[src/rtl/qpimem_iface_interleave_pkg.sv]
// Shared constants and types for the dual-PSRAM QPI interleaved memory interface.
package qpimem_iface_interleave_pkg;

  localparam int READ_DUMMY = 6;

  localparam logic [7:0] OP_QPI_EN = 8'h35;
  localparam logic [7:0] OP_WRITE  = 8'h38;
  localparam logic [7:0] OP_READ   = 8'hEB;

  typedef enum logic [3:0] {
    ST_RESET,
    ST_INIT_CMD,
    ST_IDLE,
    ST_CMD,
    ST_ADDR,
    ST_DUMMY,
    ST_DATA_WR,
    ST_DATA_RD,
    ST_END
  } state_t;

  // Command/address nibbles go to both chips, so each bus byte carries the nibble twice.
  function automatic logic [7:0] dup_nib(input logic [3:0] n);
    return {n, n};
  endfunction

endpackage

[src/rtl/qpimem_iface_interleave_if.sv]
// Host handshake plus the shared two-chip PSRAM bus.
interface qpimem_iface_interleave_if;
  logic        do_read;
  logic        do_write;
  logic [23:0] addr;
  logic [31:0] wdata;
  logic [31:0] rdata;
  logic        next_word;
  logic        is_idle;
  logic        spi_clk;
  logic        spi_ncs;
  logic [3:0]  spi_sout_a;
  logic [3:0]  spi_sout_b;
  logic [3:0]  spi_sin_a;
  logic [3:0]  spi_sin_b;
  logic        spi_oe;
  logic        spi_bus_qpi;

  modport slave (
    input  do_read, do_write, addr, wdata, spi_sin_a, spi_sin_b,
    output rdata, next_word, is_idle, spi_clk, spi_ncs, spi_sout_a, spi_sout_b,
           spi_oe, spi_bus_qpi
  );

  modport master (
    output do_read, do_write, addr, wdata, spi_sin_a, spi_sin_b,
    input  rdata, next_word, is_idle, spi_clk, spi_ncs, spi_sout_a, spi_sout_b,
           spi_oe, spi_bus_qpi
  );
endinterface

[src/rtl/qpimem_iface_interleave_shift8.sv]
// One byte per spi clock across two nibble lanes (A = high, B = low); SPI mode shifts 1 bit.
module qpimem_shift8 (
  input  logic       clk,
  input  logic       rst,
  input  logic       load,
  input  logic [7:0] din,
  input  logic       step,
  input  logic       qpi,
  input  logic [3:0] sin_a,
  input  logic [3:0] sin_b,
  output logic [3:0] sout_a,
  output logic [3:0] sout_b,
  output logic [7:0] dout
);
  logic [7:0] sr;

  always_ff @(posedge clk) begin
    if (rst)       sr <= '0;
    else if (load) sr <= din;
    else if (step) sr <= qpi ? {sin_a, sin_b} : {sr[6:0], sin_a[1]};
  end

  // SPI mode drives MOSI on bit0 of both chips
  assign sout_a = qpi ? sr[7:4] : {3'b000, sr[7]};
  assign sout_b = qpi ? sr[3:0] : {3'b000, sr[7]};
  assign dout   = sr;
endmodule

[src/rtl/qpimem_iface_interleave.sv]
// Word-burst host interface to two PSRAMs in QPI mode, interleaved by nibble (A high, B low).
module qpimem_iface_interleave #(
  parameter int READ_DUMMY = qpimem_iface_interleave_pkg::READ_DUMMY
) (
  input logic                        clk,
  input logic                        rst,
  qpimem_iface_interleave_if.slave   bus
);
  import qpimem_iface_interleave_pkg::*;

  state_t      state_q, state_d;
  logic [7:0]  cnt_q, cnt_d;
  logic [1:0]  bidx_q, bidx_d;
  logic        sclk_q, sclk_d;
  logic        ncs_q, ncs_d;
  logic        oe_q, oe_d;
  logic        qpi_q, qpi_d;
  logic        idle_q, idle_d;
  logic        nw_q, nw_d;
  logic        wr_q, wr_d;
  logic [23:0] caddr_q, caddr_d;
  logic [31:0] wbuf_q, wbuf_d;
  logic [31:0] rdacc_q, rdacc_d;
  logic [31:0] rdata_q, rdata_d;

  logic        sh_load, sh_step, wr_word, go_end;
  logic [7:0]  sh_din, sh_dout;

  qpimem_shift8 u_shift (
    .clk   (clk),
    .rst   (rst),
    .load  (sh_load),
    .din   (sh_din),
    .step  (sh_step),
    .qpi   (qpi_q),
    .sin_a (bus.spi_sin_a),
    .sin_b (bus.spi_sin_b),
    .sout_a(bus.spi_sout_a),
    .sout_b(bus.spi_sout_b),
    .dout  (sh_dout)
  );

  // Each spi clock is two clk: sclk_q=0 -> rising edge (sample), sclk_q=1 -> falling edge (advance).
  always_comb begin
    state_d = state_q;
    cnt_d   = cnt_q;
    bidx_d  = bidx_q;
    sclk_d  = sclk_q;
    ncs_d   = ncs_q;
    oe_d    = oe_q;
    qpi_d   = qpi_q;
    idle_d  = idle_q;
    nw_d    = 1'b0;
    wr_d    = wr_q;
    caddr_d = caddr_q;
    wbuf_d  = wbuf_q;
    rdacc_d = rdacc_q;
    rdata_d = rdata_q;
    sh_load = 1'b0;
    sh_step = 1'b0;
    sh_din  = '0;
    wr_word = 1'b0;
    go_end  = 1'b0;

    case (state_q)
      ST_RESET: begin
        ncs_d   = 1'b0;
        oe_d    = 1'b1;
        sh_load = 1'b1;
        sh_din  = OP_QPI_EN;
        cnt_d   = 8'd7;
        state_d = ST_INIT_CMD;
      end
      ST_INIT_CMD: begin
        sclk_d = ~sclk_q;
        if (sclk_q) begin
          if (cnt_q == 8'd0) begin
            go_end = 1'b1;
            qpi_d  = 1'b1;
          end else begin
            sh_step = 1'b1;
            cnt_d   = cnt_q - 8'd1;
          end
        end
      end
      ST_IDLE: begin
        if (bus.do_write || bus.do_read) begin
          wr_d    = bus.do_write;
          caddr_d = {1'b0, bus.addr[23:1]};
          ncs_d   = 1'b0;
          oe_d    = 1'b1;
          idle_d  = 1'b0;
          sh_load = 1'b1;
          sh_din  = dup_nib(bus.do_write ? OP_WRITE[7:4] : OP_READ[7:4]);
          cnt_d   = 8'd1;
          state_d = ST_CMD;
        end
      end
      ST_CMD: begin
        sclk_d = ~sclk_q;
        if (sclk_q) begin
          sh_load = 1'b1;
          if (cnt_q == 8'd0) begin
            sh_din  = dup_nib(caddr_q[23:20]);
            caddr_d = {caddr_q[19:0], 4'h0};
            cnt_d   = 8'd5;
            state_d = ST_ADDR;
          end else begin
            sh_din = dup_nib(wr_q ? OP_WRITE[3:0] : OP_READ[3:0]);
            cnt_d  = cnt_q - 8'd1;
          end
        end
      end
      ST_ADDR: begin
        sclk_d = ~sclk_q;
        if (sclk_q) begin
          if (cnt_q != 8'd0) begin
            sh_load = 1'b1;
            sh_din  = dup_nib(caddr_q[23:20]);
            caddr_d = {caddr_q[19:0], 4'h0};
            cnt_d   = cnt_q - 8'd1;
          end else if (wr_q) begin
            wr_word = 1'b1;
          end else begin
            oe_d    = 1'b0;
            cnt_d   = 8'(READ_DUMMY - 1);
            state_d = ST_DUMMY;
          end
        end
      end
      ST_DUMMY: begin
        sclk_d = ~sclk_q;
        if (sclk_q) begin
          if (cnt_q == 8'd0) begin
            bidx_d  = 2'd0;
            state_d = ST_DATA_RD;
          end else begin
            cnt_d = cnt_q - 8'd1;
          end
        end
      end
      ST_DATA_WR: begin
        sclk_d = ~sclk_q;
        if (sclk_q) begin
          if (bidx_q == 2'd3) begin
            wr_word = 1'b1;
          end else begin
            sh_load = 1'b1;
            sh_din  = wbuf_q[{bidx_q + 2'd1, 3'b000} +: 8];
            bidx_d  = bidx_q + 2'd1;
          end
        end
      end
      ST_DATA_RD: begin
        sclk_d = ~sclk_q;
        if (!sclk_q) begin
          sh_step = 1'b1;
        end else begin
          rdacc_d[{bidx_q, 3'b000} +: 8] = sh_dout;
          bidx_d = bidx_q + 2'd1;
          // A word the host no longer holds do_read for is dropped, not reported
          if (bidx_q == 2'd3) begin
            if (bus.do_read) begin
              rdata_d = {sh_dout, rdacc_q[23:0]};
              nw_d    = 1'b1;
            end else begin
              go_end = 1'b1;
            end
          end
        end
      end
      ST_END: begin
        sclk_d = 1'b0;
        if (cnt_q == 8'd0) begin
          idle_d  = 1'b1;
          state_d = ST_IDLE;
        end else begin
          cnt_d = cnt_q - 8'd1;
        end
      end
      default: state_d = ST_RESET;
    endcase

    if (wr_word) begin
      if (bus.do_write) begin
        wbuf_d  = bus.wdata;
        sh_load = 1'b1;
        sh_din  = bus.wdata[7:0];
        nw_d    = 1'b1;
        bidx_d  = 2'd0;
        state_d = ST_DATA_WR;
      end else begin
        go_end = 1'b1;
      end
    end

    // END keeps ncs high for two clk and parks the data lines at zero
    if (go_end) begin
      state_d = ST_END;
      ncs_d   = 1'b1;
      oe_d    = 1'b0;
      sclk_d  = 1'b0;
      cnt_d   = 8'd1;
      sh_load = 1'b1;
      sh_din  = '0;
    end
  end

  always_ff @(posedge clk) begin
    if (rst) begin
      state_q <= ST_RESET;
      cnt_q   <= '0;
      bidx_q  <= '0;
      sclk_q  <= 1'b0;
      ncs_q   <= 1'b1;
      oe_q    <= 1'b0;
      qpi_q   <= 1'b0;
      idle_q  <= 1'b0;
      nw_q    <= 1'b0;
      wr_q    <= 1'b0;
      caddr_q <= '0;
      wbuf_q  <= '0;
      rdacc_q <= '0;
      rdata_q <= '0;
    end else begin
      state_q <= state_d;
      cnt_q   <= cnt_d;
      bidx_q  <= bidx_d;
      sclk_q  <= sclk_d;
      ncs_q   <= ncs_d;
      oe_q    <= oe_d;
      qpi_q   <= qpi_d;
      idle_q  <= idle_d;
      nw_q    <= nw_d;
      wr_q    <= wr_d;
      caddr_q <= caddr_d;
      wbuf_q  <= wbuf_d;
      rdacc_q <= rdacc_d;
      rdata_q <= rdata_d;
    end
  end

  assign bus.spi_clk     = sclk_q;
  assign bus.spi_ncs     = ncs_q;
  assign bus.spi_oe      = oe_q;
  assign bus.spi_bus_qpi = qpi_q;
  assign bus.is_idle     = idle_q;
  assign bus.next_word   = nw_q;
  assign bus.rdata       = rdata_q;
endmodule

[src/flat_wrapper.sv]
// flat-port wrapper written by rule: the top's interface ports become plain ports
module qpimem_iface_interleave_flat import qpimem_iface_interleave_pkg::*;
#(
  parameter int READ_DUMMY = qpimem_iface_interleave_pkg::READ_DUMMY
)
  (clk, rst, bus_do_read, bus_do_write, bus_addr, bus_wdata, bus_spi_sin_a, bus_spi_sin_b, bus_rdata, bus_next_word, bus_is_idle, bus_spi_clk, bus_spi_ncs, bus_spi_sout_a, bus_spi_sout_b, bus_spi_oe, bus_spi_bus_qpi);
  qpimem_iface_interleave_if bus_i ();
  input logic clk;
  input logic rst;
  input wire logic [$bits(bus_i.do_read)-1:0] bus_do_read;
  input wire logic [$bits(bus_i.do_write)-1:0] bus_do_write;
  input wire logic [$bits(bus_i.addr)-1:0] bus_addr;
  input wire logic [$bits(bus_i.wdata)-1:0] bus_wdata;
  input wire logic [$bits(bus_i.spi_sin_a)-1:0] bus_spi_sin_a;
  input wire logic [$bits(bus_i.spi_sin_b)-1:0] bus_spi_sin_b;
  output wire logic [$bits(bus_i.rdata)-1:0] bus_rdata;
  output wire logic [$bits(bus_i.next_word)-1:0] bus_next_word;
  output wire logic [$bits(bus_i.is_idle)-1:0] bus_is_idle;
  output wire logic [$bits(bus_i.spi_clk)-1:0] bus_spi_clk;
  output wire logic [$bits(bus_i.spi_ncs)-1:0] bus_spi_ncs;
  output wire logic [$bits(bus_i.spi_sout_a)-1:0] bus_spi_sout_a;
  output wire logic [$bits(bus_i.spi_sout_b)-1:0] bus_spi_sout_b;
  output wire logic [$bits(bus_i.spi_oe)-1:0] bus_spi_oe;
  output wire logic [$bits(bus_i.spi_bus_qpi)-1:0] bus_spi_bus_qpi;
  assign bus_i.do_read = bus_do_read;
  assign bus_i.do_write = bus_do_write;
  assign bus_i.addr = bus_addr;
  assign bus_i.wdata = bus_wdata;
  assign bus_i.spi_sin_a = bus_spi_sin_a;
  assign bus_i.spi_sin_b = bus_spi_sin_b;
  assign bus_rdata = bus_i.rdata;
  assign bus_next_word = bus_i.next_word;
  assign bus_is_idle = bus_i.is_idle;
  assign bus_spi_clk = bus_i.spi_clk;
  assign bus_spi_ncs = bus_i.spi_ncs;
  assign bus_spi_sout_a = bus_i.spi_sout_a;
  assign bus_spi_sout_b = bus_i.spi_sout_b;
  assign bus_spi_oe = bus_i.spi_oe;
  assign bus_spi_bus_qpi = bus_i.spi_bus_qpi;
  qpimem_iface_interleave #(.READ_DUMMY(READ_DUMMY)) u_core (.clk(clk), .rst(rst), .bus(bus_i));
endmodule
[config.mk]
export PLATFORM = ihp-sg13g2
export DESIGN_NAME = qpimem_iface_interleave_flat
export DESIGN_NICKNAME = d
export VERILOG_FILES = /design/src/rtl/qpimem_iface_interleave_pkg.sv /design/src/rtl/qpimem_iface_interleave_if.sv /design/src/rtl/qpimem_iface_interleave_shift8.sv /design/src/rtl/qpimem_iface_interleave.sv /design/src/flat_wrapper.sv
export SDC_FILE = /design/constraint.sdc
export NUM_CORES = 1
export LEC_CHECK = 0
export BUFFER_PORTS_ARGS = -buffer_cell sg13g2_buf_2
export CORE_ASPECT_RATIO = 0.5
export CORE_MARGIN = 20
export CORE_UTILIZATION = 43
export CTS_CLUSTER_SIZE = 4
export DETAILED_ROUTE_END_ITERATION = 6
export SLEW_MARGIN = 0
export SYNTH_ARGS = -nofsm -noshare
export SYNTH_HDL_FRONTEND = slang
export SYNTH_HIERARCHICAL = 1
export SYNTH_SLANG_ARGS = --single-unit
[constraint.sdc]
create_clock -name clk -period 4.8 [get_ports clk]
set_input_delay 1.2 -clock clk [delete_from_list [all_inputs] [get_ports clk]]
set_output_delay 1.2 -clock clk [all_outputs]
set_load 0.01 [all_outputs]
# --- After elaboration in Yosys (flattened, before gate mapping) ---
# Index checks and enable logic that the tools add are counted.
word_totals:
  regBits: 149
  in_bits: 68
  word_cells: 175
  output_inout_bits: 46
op_classes:
  reduce_logical: 27
  mux: 100
  shift: 3
  n_eq_ne: 24
  bitwise_logic: 1
  addsub: 3
ops:
  columns: ["op", "n"]
  rows:
  - ["2-to-1 mux 8 bit", 21]
  - ["2-to-1 mux 24 bit", 5]
  - ["one-hot mux 24 bit (3 select lines)", 1]
  - ["2-to-1 mux 4 bit", 15]
  - ["one-hot mux 8 bit (6 select lines)", 1]
  - ["one-hot mux 8 bit (5 select lines)", 1]
  - ["2-to-1 mux 1 bit", 37]
  - ["bitwise mux 32 bit", 1]
  - ["variable shift 8 x 7 -> 32 bit (first input constant)", 1]
  - ["variable part select 32 x 6 -> 8 bit", 1]
  - ["variable part select 8 x 7 -> 32 bit", 1]
  - ["one-hot mux 4 bit (7 select lines)", 1]
  - ["AND reduction 6 bit", 3]
  - ["equality test 4 x 3 -> 1 bit (second input constant)", 4]
  - ["2-to-1 mux 2 bit", 8]
  - ["!= test 2 x 1 -> 1 bit (second input constant)", 7]
  - ["!= test 3 x 1 -> 1 bit (second input constant)", 4]
  - ["one-hot mux 1 bit (2 select lines)", 6]
  - ["equality test 4 x 2 -> 1 bit (second input constant)", 2]
  - ["logical NOT 8 bit", 1]
  - ["AND reduction 2 bit", 4]
  - ["nonzero test 2 bit", 4]
  - ["nonzero test 8 bit", 1]
  - ["subtractor 8 x 1 -> 8 bit (second input constant)", 1]
  - ["23 further kinds", 27]

# --- Depth between registers and ports, before layout ---
# Gate-level depths: netlist of the first run.
depth:
  word_depth: 9
  depth_mapped: 12
  mapped_depth_nobuf: 9

# --- By module ---
# The synthesis of the first run kept the hierarchy.
modules_own_cells:
  columns: ["module", "cells_per_inst", "seq_area_each_um2", "area_per_inst_um2", "n_inst"]
  rows:
  - ["qpimem_iface_interleave", 738, 6123.6, 11938.3, 1]
  - ["qpimem_shift8", 74, 391.9, 1110.1, 1]

# --- Worst setup path before layout of the first run ---
# OpenSTA, ideal clock, no wires.
synth_path:
  kind: "input to register"
  start: "input bus_do_write"
  end: "register u_core.u_shift.sr[1] (netlist: u_core/u_shift/dout[1])"
  required_ps: 4677
  setup_ps: 123
  arrival_time_ps: 2254
  stages: 9
  path_slack_ps: 2423
  n_path_buf: 2
  path_cell_list: "buf_1 -> nor2_1 -> nor4_1 -> nor2_1 -> nand4_1 -> buf_8 -> and2_1 -> a22oi_1 -> o21ai_1"
synth_between:
  elab_chain_cells: 7
  word_cells_on_any_way: 15
  cone_classes: "mux: 13; reduce/logical: 2"
synth_lines:
  columns: ["element", "line_no", "text"]
  rows:
  - ["start, declared", "flat_wrapper.sv:11", "input wire logic [$bits(bus_i.do_write)-1:0] bus_do_write;"]
  - ["logical OR 1 bit", "qpimem_iface_interleave.sv:87", "if (bus.do_write || bus.do_read) begin"]
  - ["2-to-1 mux 1 bit", "qpimem_iface_interleave.sv:87", null]
  - ["one-hot mux 1 bit (5 select lines)", "qpimem_iface_interleave.sv:65", "case (state_q)"]
  - ["2-to-1 mux 1 bit", "qpimem_iface_interleave.sv:185", "if (bus.do_write) begin"]
  - ["2-to-1 mux 1 bit", "qpimem_iface_interleave.sv:184", "if (wr_word) begin"]
  - ["2-to-1 mux 1 bit (*)", "qpimem_iface_interleave.sv:198", "if (go_end) begin"]
  - ["via u_core.sh_load", "qpimem_iface_interleave.sv:26", "logic sh_load, sh_step, wr_word, go_end;"]
  - ["2-to-1 mux 8 bit or nonzero test 2 bit (tied branches)", null, null]
  - ["end signal, assigned", "qpimem_iface_interleave_shift8.sv:19", "else if (load) sr <= din;"]
  - ["end signal, assigned", "qpimem_iface_interleave_shift8.sv:20", "else if (step) sr <= qpi ? {sin_a, sin_b} : {sr[6:0], sin_a[1]};"]
  - ["end, declared", "qpimem_iface_interleave_shift8.sv:15", "logic [7:0] sr;"]
# Mark *: on every way through the listed nets, which the timed path passes. The rest lies on a longest branch.
# A chain may end at the register's enable or synchronous reset.

# --- Worst setup path after layout of the first run ---
layout_path:
  start: "input bus_do_write"
  end: "register u_core.caddr_q[16]"
layout_between:
  elab_chain_cells: 3
layout_lines:
  columns: ["element", "line_no", "text"]
  rows:
  - ["logical OR 1 bit", "qpimem_iface_interleave.sv:87", null]
  - ["!= test 2 x 1 -> 1 bit (no source line)", null, null]
  - ["AND reduction 6 bit (no source line)", null, null]
  - ["end signal, assigned", "qpimem_iface_interleave.sv:236", "caddr_q <= caddr_d;"]
  - ["end, declared", "qpimem_iface_interleave.sv:21", "logic [23:0] caddr_q, caddr_d;"]
# No other way between the ends.

==> results of run 1 <==
==> logic make-up after synthesis <==
logic type      Yosys count
simple gates            381
compound gates          189
flops                   133
buf+inv                  78
mux                      29
other cells               2
==> cell type report <==
cell class | count | area [µm²] | area share
Timing Repair Buffer | 180 | 1510 | 0.0930
Tie cell | 133 | 965 | 0.0595
Clock buffer | 49 | 1500 | 0.0927
Sequential cell | 133 | 6520 | 0.401
Inverter | 12 | 78.0 | 0.00481
Clock inverter | 5 | 27.2 | 0.00168
Multi-Input combinational cell | 599 | 5630 | 0.347
==> flip-flops by register name (all words and copies together) (netlist names) <==
name,count
u_core/bus.spi_ncs,1
u_core/caddr_q,24
u_core/bus.rdata,32
u_core/bus.spi_clk,1
u_core/bidx_q,2
u_core/bus.spi_oe,1
u_core/bus.spi_bus_qpi,1
u_core/wr_q,1
u_core/cnt_q,8
u_core/state_q,4
u_core/bus.is_idle,1
u_core/wbuf_q,24
u_core/rdacc_q,24
u_core/u_shift/dout,8
u_core/bus.next_word,1
==> power groups by stage <==
stage	registers, mW	clock network [mW]	logic (mW)
floorplan	1.56	0	0.167
global placement	1.58	0	0.209
detailed placement	1.58	0	0.212
CTS	1.56	1.42	0.213
global route	1.57	1.47	0.240
finish	1.57	1.40	0.215
==> final timing paths <==
check                                       start                                end  slack (ps)  cells past startpoint
setup / recovery                     bus_do_write    u_core/caddr_q[16]$_SDFFE_PP0P_        2360                     10
setup reg to reg     u_core/cnt_q[1]$_SDFFE_PP0P_     u_core/wbuf_q[30]$_SDFFE_PP0P_        2720                      9
hold reg to reg   u_core/rdacc_q[22]$_SDFFE_PP0P_  u_core/bus.rdata[22]$_SDFFE_PP0P_         290                      2
hold / removal    u_core/rdacc_q[22]$_SDFFE_PP0P_  u_core/bus.rdata[22]$_SDFFE_PP0P_         290                      2
==> cells in the mapped netlist, types with 3 or more instances <==
library cell and number:
a21oi_1 89, o21ai_1 48, buf_4 8, inv_1 11, a21oi_2 20, nand2_1 155
nor2_1 66, and4_1 3, mux2_1 29, or2_1 5, a22oi_1 21, buf_16 3
a221oi_1 4, nor4_1 3, and3_1 3, buf_8 8, and2_1 21, buf_2 14
nor2_2 3, nand3b_1 3, nor2b_1 16, dfrbpq_1 133, buf_1 33, nand3_1 19
nor3_1 25, a21o_1 7, nand2_2 21, nand2b_1 23, nand4_1 9
==> cells in the final DEF, fill, tap and decap left out, drive strengths merged, types with 5 or more instances in the layout <==
master / Yosys / routed
and2: 21 / 21
nor3: 27 / 27
a21o: 7 / 7
o21ai: 48 / 48
nand2b: 24 / 24
tiehi: 2 / 133
a21oi: 109 / 109
nor2: 69 / 69
buf: 66 / 229
nand2: 176 / 176
or2: 5 / 5
a22oi: 21 / 21
mux2: 29 / 29
inv: 12 / 17
nand4: 9 / 9
nand3: 19 / 19
nor2b: 16 / 16
dfrbpq: 133 / 133
==> metal layers <==
layer   vias up  wire (µm)  GRT usage
Metal1     3317          -          -
Metal2     2729      14500      0.190
Metal3      113      10900      0.115
Metal4        0        690   0.000189
Metal5        -          0          0
==> per-stage QoR <==
| stage | worst slack (ps) | power [mW] |
|---|---|---|
| 6_report | 2360 | 3.18 |
| 5_1_grt | 2230 | 3.28 |
| 4_1_cts | 2380 | 3.19 |
| 3_5_place_dp | 2000 | 1.79 |
| 3_3_place_gp | 2040 | 1.78 |
| 2_1_floorplan | 2420 | 1.73 |
==> worst max-delay path: stages <==
cell,delay [ps]
buf_2,100
nor2_1,80
nand3b_1,240
o21ai_1,120
nand3_1,240
buf_1,210
buf_1,160
buf_1,170
nor2_1,110
nor3_1,50
==> impl_metrics.py, run 1 <==
metrics = {
    "routing": {
        "dr.pass1.iters": 5,
        "finalWirelength_um": 26100,
        "final_antenna_net_count": 0,
        "drt_iter0_drc": 284,
        "post_drt_wl_per_cell_um": 23.5,
        "drc": 0,
        "routed_via_density": 5.54,
        "vias": 6159,
    },
    "power": {
        "pwr-share-clk": 0.440,
        "p_int_mw": 2.61,
        "power.density_nw_per_um2": 196,
        "p_seq_frac": 0.492,
        "netSwitchingFraction": 0.178,
        "switchingPower_mw": 0.565,
        "combPwrFrac": 0.068,
        "irDropWorstVdd_mv": 4.77,
        "p_leak_nw": 861,
    },
    "global_route": {
        "gr-total-overflow": 0,
        "grt_use_total": 0.0740,
        "antenna_found_initial": 0,
        "grt_max_degree": 17,
        "grt_pass1_vias": 6428,
        "grt_pass1_wl_um": 41000,
    },
    "timing": {
        "tightest_slew_ps": 397,
        "max_freq_ghz": 0.410,
        "fin_crit_ps": 2440,
        "slew_headroom": 0.842,
        "slew_viol_final": 0,
        "fin_skew_ps": 8.36,
        "whs_ps": 288,
        "fin_crit_sh": 0.508,
        "fin_tns_setup_ps": 0,
        "finalHoldViolCount": 0,
        "setup_violations": 0,
        "rsz0062_at_grt": "no",
        "drv_fanout": 1,
    },
    "floorplanning": {
        "die_h_um": 163,
        "std_cell_rows": 31,
        "die_w_um": 286,
        "core_area_um2": 28800,
        "start_util": 0.453,
        "ios": 114,
        "nWellTaps": 0,
        "die_area_um2": 46700,
    },
    "synthesis": {
        "synth.distinct_cells": 35,
        "ys.warnings.count": 5,
        "synth_area_um2": 13000,
        "synthSimpleGateAreaFrac": 0.245,
        "syn_inst": 812,
        "synth_xor_xnor_area_share": 0,
        "synth_mux_area_frac": 0.0403,
        "ys.flop_type": "dfrbpq_1",
        "synth-compound-area-share": 0.146,
        "synth_top_area_frac": 0.499,
        "yosysTopAreaCell": "dfrbpq_1",
        "synth-seq-area-share": 0.499,
        "synth_comb_area_leader": "simple AND/OR/NAND/NOR gates",
        "synth.area.top_cells": "dfrbpq_1, nand2_1, a21oi_1",
        "syn_avg_cell_area_um2": 16.1,
        "ys_ff_latch": 133,
    },
    "critical_path": {
        "startpoint_type": "input port",
        "crit_path_end_kind": "register",
        "setup.worst_path.class": "in -> reg",
        "crit_required_ps": 5030,
        "cp.arrival_ps": 2670,
        "worstPathMaxFanout": 8,
    },
    "placed_design": {
        "io_buffer_count": 112,
        "place_inst": 1057,
        "gp_congestion": 0.475,
        "dp_hpwl_um": 20000,
        "placed_area_um2": 14700,
    },
    "layout": {
        "syn_to_final_growth_pct": 24.4,
        "final_nets": 1176,
        "drive_gt1_frac": 0.189,
        "antenna_cells": 0,
        "final_util": 0.564,
        "instances_no_fill": 1111,
        "fin_area_um2": 16200,
        "fill_cells": 1643,
    },
    "worst_hold_path": {
        "hp-class": "reg -> reg",
    },
    "status": {
        "violations": "fanout limit",
        "status": "finished, violations left",
    },
    "cts": {
        "cts-resized-gates": 0,
        "clkSinkCount": 133,
        "cts_tree": "built",
        "clkTransAtPathRegs_ps": 20,
        "cts_buffers": 49,
        "insertion_delay_ps": 360,
        "h-tree-depth": 5,
        "cts_setup_buffers": 0,
        "hold_buffers": 0,
        "cts_root_buf": "buf_8",
        "clock_path_buffers": 3,
    },
    "flow_run": {
        "drv_cap": 0,
    },
}
(Power assumes the default switching activity.)
==> run 2, diff against run 1 <==
- ABC_AREA: unset -> 1
- clock period: 4.8 -> 2.55 ns (I/O delays scaled with it)
==> impl_metrics.py, run 2 <==
metrics = {
    "critical_path": {
        "ff2ff_setup_slack_ps": 560,
        "worstPathMaxFanout": 8,
        "crit_path_end_kind": "register",
        "startpoint_type": "register",
        "r2r-start": "u_core/state_q[2]$_SDFF_PP0_",
        "r2r_end": "u_core/u_shift/dout[6]$_SDFFE_PP0P_",
        "setup.worst_path.class": "reg -> reg",
        "critPathCapture": "u_core/u_shift/dout[6]$_SDFFE_PP0P_",
        "cp.arrival_ps": 2230,
        "rr_worst_depth": 12,
        "crit_required_ps": 2790,
        "startpoint": "u_core/state_q[2]$_SDFF_PP0_",
    },
    "timing": {
        "drv_fanout": 1,
        "whs_ps": 282,
        "fin_crit_sh": 0.781,
        "tightest_slew_ps": 474,
        "finalHoldViolCount": 0,
        "slew_headroom": 0.811,
        "setup_violations": 0,
        "max_freq_ghz": 0.502,
        "fin_crit_ps": 1990,
        "rsz0062_at_grt": "no",
        "fin_skew_ps": 9.51,
        "fin_tns_setup_ps": 0,
        "slew_viol_final": 0,
    },
    "cts": {
        "clock_path_buffers": 3,
        "clkSinkCount": 133,
        "clkTransAtPathRegs_ps": 20,
        "cts_setup_buffers": 0,
        "cts_root_buf": "buf_8",
        "insertion_delay_ps": 370,
        "h-tree-depth": 5,
        "cts_buffers": 49,
        "cts-resized-gates": 0,
        "hold_buffers": 0,
        "cts_tree": "built",
    },
    "global_route": {
        "antenna_found_initial": 0,
        "grt_pass1_wl_um": 39700,
        "gr-total-overflow": 0,
        "metal4_usage": 0.00154,
        "grt_use_total": 0.0731,
        "grt_max_degree": 17,
        "use_metal3": 0.110,
        "grt_pass1_vias": 6330,
        "top_usage_layer": "Metal2",
        "gr-usage-metal2": 0.191,
    },
    "status": {
        "status": "finished, violations left",
        "violations": "fanout limit",
    },
    "power": {
        "combPwrFrac": 0.111,
        "pwr-share-clk": 0.414,
        "power_mw": 6.39,
        "irDropWorstVdd_mv": 9.69,
        "power.density_nw_per_um2": 399,
        "p_leak_nw": 862,
        "p_seq_frac": 0.476,
        "p_int_mw": 5.07,
        "netSwitchingFraction": 0.206,
        "switchingPower_mw": 1.32,
    },
    "routing": {
        "finalWirelength_um": 24600,
        "final_antenna_net_count": 0,
        "drc": 0,
        "post_drt_wl_per_cell_um": 21.1,
        "vias": 6107,
        "routed_via_density": 5.24,
        "dr.pass1.iters": 4,
        "drt_iter0_drc": 262,
    },
    "layout": {
        "regArea_um2": 6520,
        "fill_cells": 1593,
        "syn_to_final_growth_pct": 26.7,
        "multi_input_area_um2": 4740,
        "largest_register_ff_count": 32,
        "antenna_cells": 0,
        "final_cell_mix": "a21oi_1, dfrbpq_1, tiehi, inv_1, nand2_1",
        "final_nets": 1231,
        "drive_gt1_frac": 0.172,
        "layout_commonest_cell": "a21oi_1",
    },
    "synthesis": {
        "synth.distinct_cells": 30,
        "yosys-top-cells-count": "a21oi_1, dfrbpq_1, inv_1",
        "syn_inst": 847,
        "yosysMostFrequentCell": "a21oi_1",
        "ys.flop_type": "dfrbpq_1",
        "synth_area_um2": 12600,
        "syn_avg_cell_area_um2": 14.9,
        "synth_top_area_frac": 0.516,
        "ys.warnings.count": 5,
        "yosysTopAreaCell": "dfrbpq_1",
        "ys_ff_latch": 133,
        "synth.area.top_cells": "dfrbpq_1, a21oi_1, o21ai_1",
        "synth-seq-area-share": 0.516,
    },
    "flow_run": {
        "drv_cap": 0,
    },
    "floorplanning": {
        "die_h_um": 161,
        "core_area_um2": 28300,
        "die_w_um": 282,
        "die_area_um2": 45500,
        "std_cell_rows": 31,
        "nWellTaps": 0,
        "start_util": 0.445,
        "ios": 114,
    },
    "placed_design": {
        "gp_congestion": 0.470,
        "io_buffer_count": 112,
        "dp_hpwl_um": 18900,
    },
    "worst_hold_path": {
        "hp-class": "reg -> reg",
    },
}
## run 2: cell count changes after synthesis, moves of 21 or more
cell     previous run  this run
a21oi_1            89       162
and2_1             21         0
inv_1              11       119
mux2_1             29         0
nand2_1           155       118
nor2_1             66        32
o21ai_1            48       110
## run 2: layout make-up
type                       count  share of cell area
inverter                     125              0.0441
clock inverter                 5             0.00170
timing repair buffer         183              0.0962
clock buffer                  49              0.0941
tie                          133              0.0604
sequential                   133               0.407
multi-input combinational    538               0.296
## run 2: stage by stage
step	setup WS (ps)	std cells	util	area (µm²)
detailed placement	445	1112	0.510	14500
finish	559	1166	0.564	16000
global placement	479	1112	0.510	14500
global route	344	1166	0.564	16000
floorplan	766	978	-	13600
CTS	587	1166	0.564	16000
## run 2: cell families after synthesis
family | synth area share
other cells | 0.00115
simple gates | 0.171
xor+xnor | 0.00460
compound gates | 0.199
buf+inv | 0.107
flops | 0.516
## run 2: metal layers
layer | up-vias | part of all wire | wire length [µm]
Metal4 | 2 | 0.019 | 462
Metal2 | 2651 | 0.57 | 14000
Metal5 | - | 0.0019 | 46
Metal1 | 3375 | - | -
Metal3 | 79 | 0.41 | 10100
## run 2: critical path, cell delays in order, from the launching register on
cell	delay, ps
dfrbpq_1	240
inv_4	50
nor2_1	170
nand2_2	100
inv_1	70
nand2_1	100
nor2b_1	100
nor4_1	70
nand3_1	170
nand4_1	330
nor2_2	260
a21oi_1	120
a21oi_1	90
## run 2: worst min-delay path by stage
stage	depth (start not counted)	endpoint	from
floorplan	2	u_core/wbuf_q[29]$_SDFFE_PP0P_	u_core/wbuf_q[29]$_SDFFE_PP0P_
global placement	2	u_core/wbuf_q[18]$_SDFFE_PP0P_	u_core/wbuf_q[18]$_SDFFE_PP0P_
detailed placement	2	u_core/bus.rdata[13]$_SDFFE_PP0P_	u_core/bus.rdata[13]$_SDFFE_PP0P_
CTS	2	u_core/bus.rdata[13]$_SDFFE_PP0P_	u_core/bus.rdata[13]$_SDFFE_PP0P_
global route	2	u_core/bus.rdata[13]$_SDFFE_PP0P_	u_core/bus.rdata[13]$_SDFFE_PP0P_
finish	2	u_core/bus.rdata[13]$_SDFFE_PP0P_	u_core/bus.rdata[13]$_SDFFE_PP0P_
## run 2: power groups by stage
stage,logic (mW),clock network [mW],registers [mW]
finish,0.707,2.64,3.04
global route,0.802,2.77,3.05
CTS,0.703,2.67,3.04
detailed placement,0.696,0,3.06
global placement,0.691,0,3.06
floorplan,0.566,0,3.04
==> run 3, diff against run 2 <==
- clock period: 2.55 -> 1.9 ns (I/O delays scaled with it)
==> impl_metrics.py, run 3 (synthesized netlist as in run 2, its figures left out) <==
metrics = {
    "global_route": {
        "gr-total-overflow": 0,
        "grt_use_total": 0.0732,
        "grt_pass1_wl_um": 40100,
        "antenna_found_initial": 0,
        "use_metal3": 0.111,
        "grt_max_degree": 17,
        "grt_pass1_vias": 6433,
        "metal4_usage": 0,
        "gr-usage-metal2": 0.191,
        "top_usage_layer": "Metal2",
    },
    "critical_path": {
        "cpPeakStageDelay_ps": 220,
        "startpoint_type": "register",
        "crit_path_end_kind": "register",
        "r2r_end": "u_core/u_shift/dout[6]$_SDFFE_PP0P_",
        "rr_worst_depth": 17,
        "r2r-start": "u_core/cnt_q[0]$_SDFFE_PP0P_",
        "crit_required_ps": 2130,
        "critPathCapture": "u_core/u_shift/dout[6]$_SDFFE_PP0P_",
        "crit_chain": "nor2_2, nand4_1, buf_2, buf_1, nor4_2, nand2_2, nor2_2, nor2b_1, nand2_2, inv_4, nand4_1, buf_2, buf_1, nand2_1, inv_1, a21oi_1, a21oi_1",
        "worstPathMaxFanout": 6,
        "ff2ff_setup_slack_ps": 160,
        "setup.worst_path.class": "reg -> reg",
        "cp_num_buf_inv": 6,
        "crit_family": "simple AND/OR/NAND/NOR gates",
        "startpoint": "u_core/cnt_q[0]$_SDFFE_PP0P_",
        "cp.arrival_ps": 1970,
        "crit_cells": 17,
        "slowest_stage": "dfrbpq_1",
    },
    "cts": {
        "clkTransAtPathRegs_ps": 20,
        "h-tree-depth": 5,
        "cts_root_buf": "buf_8",
        "hold_buffers": 0,
        "clkSinkCount": 133,
        "clock_path_buffers": 3,
        "cts_buffers": 49,
        "cts_tree": "built",
        "insertion_delay_ps": 370,
    },
    "floorplanning": {
        "die_w_um": 282,
        "core_area_um2": 28300,
        "die_h_um": 161,
        "die_area_um2": 45500,
        "ios": 114,
        "std_cell_rows": 31,
        "nWellTaps": 0,
        "start_util": 0.445,
    },
    "placed_design": {
        "dp_hpwl_um": 19300,
        "pre_cts_ws_ps": 65.9,
        "gp_congestion": 0.470,
        "placed_area_um2": 14600,
        "io_buffer_count": 112,
    },
    "worst_hold_path": {
        "hp-class": "reg -> reg",
        "min-delay-start": "u_core/bus.rdata[16]$_SDFFE_PP0P_",
    },
    "power": {
        "power.density_nw_per_um2": 534,
        "irDropWorstVdd_mv": 6.33,
        "p_leak_nw": 847,
    },
    "timing": {
        "finalHoldViolCount": 0,
        "fin_crit_ps": 1740,
        "tightest_slew_ps": 375,
        "drv_fanout": 1,
        "worst_slack_ps": 163,
        "setup_violations": 0,
        "fin_crit_sh": 0.914,
        "fin_skew_ps": 9.86,
        "slew_headroom": 0.850,
        "max_freq_ghz": 0.576,
        "slew_viol_final": 0,
    },
    "routing": {
        "routed_via_density": 5.24,
        "drt_iter0_drc": 199,
        "dr.pass1.iters": 4,
        "post_drt_wl_per_cell_um": 21.2,
        "metal2Wirelength_um": 14300,
        "drc": 0,
        "final_antenna_net_count": 0,
        "route.metal4.wl_um": 447,
        "finalWirelength_um": 25100,
        "vias": 6202,
        "wl_metal3_um": 10300,
    },
    "layout": {
        "final_cell_mix": "a21oi_1, tiehi, dfrbpq_1, inv_1, buf_2",
        "final_nets": 1248,
        "antenna_cells": 0,
        "fin_area_um2": 16200,
        "largest_register_ff_count": 32,
        "syn_to_final_growth_pct": 28.2,
        "drive_gt1_frac": 0.180,
        "layout_commonest_cell": "a21oi_1",
        "final_util": 0.571,
    },
    "flow_run": {
        "drv_cap": 0,
    },
    "status": {
        "status": "finished, violations left",
        "violations": "fanout limit",
    },
}
run 3: where the power goes:
| part | internal [mW] | switching [mW] |
|---|---|---|
| logic | 0.388 | 0.647 |
| clock network | 2.50 | 1.02 |
| registers | 3.97 | 0.107 |
run 3: stage by stage:
stage | instances | hold WS (ps) | total power, mW | TNS [ps]
after floorplan | 978 | 266 | 4.83 | 0
after global placement | 1123 | 276 | 5.05 | 0
after detailed placement | 1123 | 279 | 5.07 | 0
after CTS | 1177 | 275 | 8.61 | 0
after global routing | 1183 | 283 | 8.95 | -14.5
final | 1183 | 282 | 8.64 | 0
run 3: per-layer routing:
layer,part of all wire,up-vias
Metal5,0,-
Metal4,0.018,0
Metal3,0.41,95
Metal2,0.57,2702
Metal1,-,3405
run 3: worst reg2reg max path, stage by stage, from the launching register on:
cell	delay, ps
dfrbpq_1	220
nor2_2	80
nand4_1	110
buf_2	120
buf_1	80
nor4_2	120
nand2_2	110
nor2_2	90
nor2b_1	60
nand2_2	60
inv_4	50
nand4_1	40
buf_2	120
buf_1	120
nand2_1	70
inv_1	30
a21oi_1	30
a21oi_1	90
run 3: how the worst min path moves through the flow:
stage                                           to  slack, ps  depth (start not counted)
2_1_floorplan       u_core/wbuf_q[29]$_SDFFE_PP0P_        270                          2
3_3_place_gp     u_core/bus.rdata[27]$_SDFFE_PP0P_        280                          2
3_5_place_dp         u_core/wbuf_q[8]$_SDFFE_PP0P_        280                          2
4_1_cts        u_core/u_shift/dout[4]$_SDFFE_PP0P_        270                          2
5_1_grt        u_core/u_shift/dout[4]$_SDFFE_PP0P_        280                          2
6_report         u_core/bus.rdata[16]$_SDFFE_PP0P_        280                          2
run 3: cell type report:
class	instances	area, µm²
Timing Repair Buffer	200	1720
Multi-Input combinational cell	538	4740
Inverter	125	706
Fill cell	1606	12200
Clock buffer	49	1500
Tie cell	133	965
Sequential cell	133	6520
Clock inverter	5	27.2
run 3: repair_timing:
| action | CTS | global route |
|---|---|---|
| setup endpoints to repair | 0 | 45 |
| setup buffers | 0 | 6 |
| hold endpoints to repair | 0 | 0 |
| resized for setup | 0 | 7 |
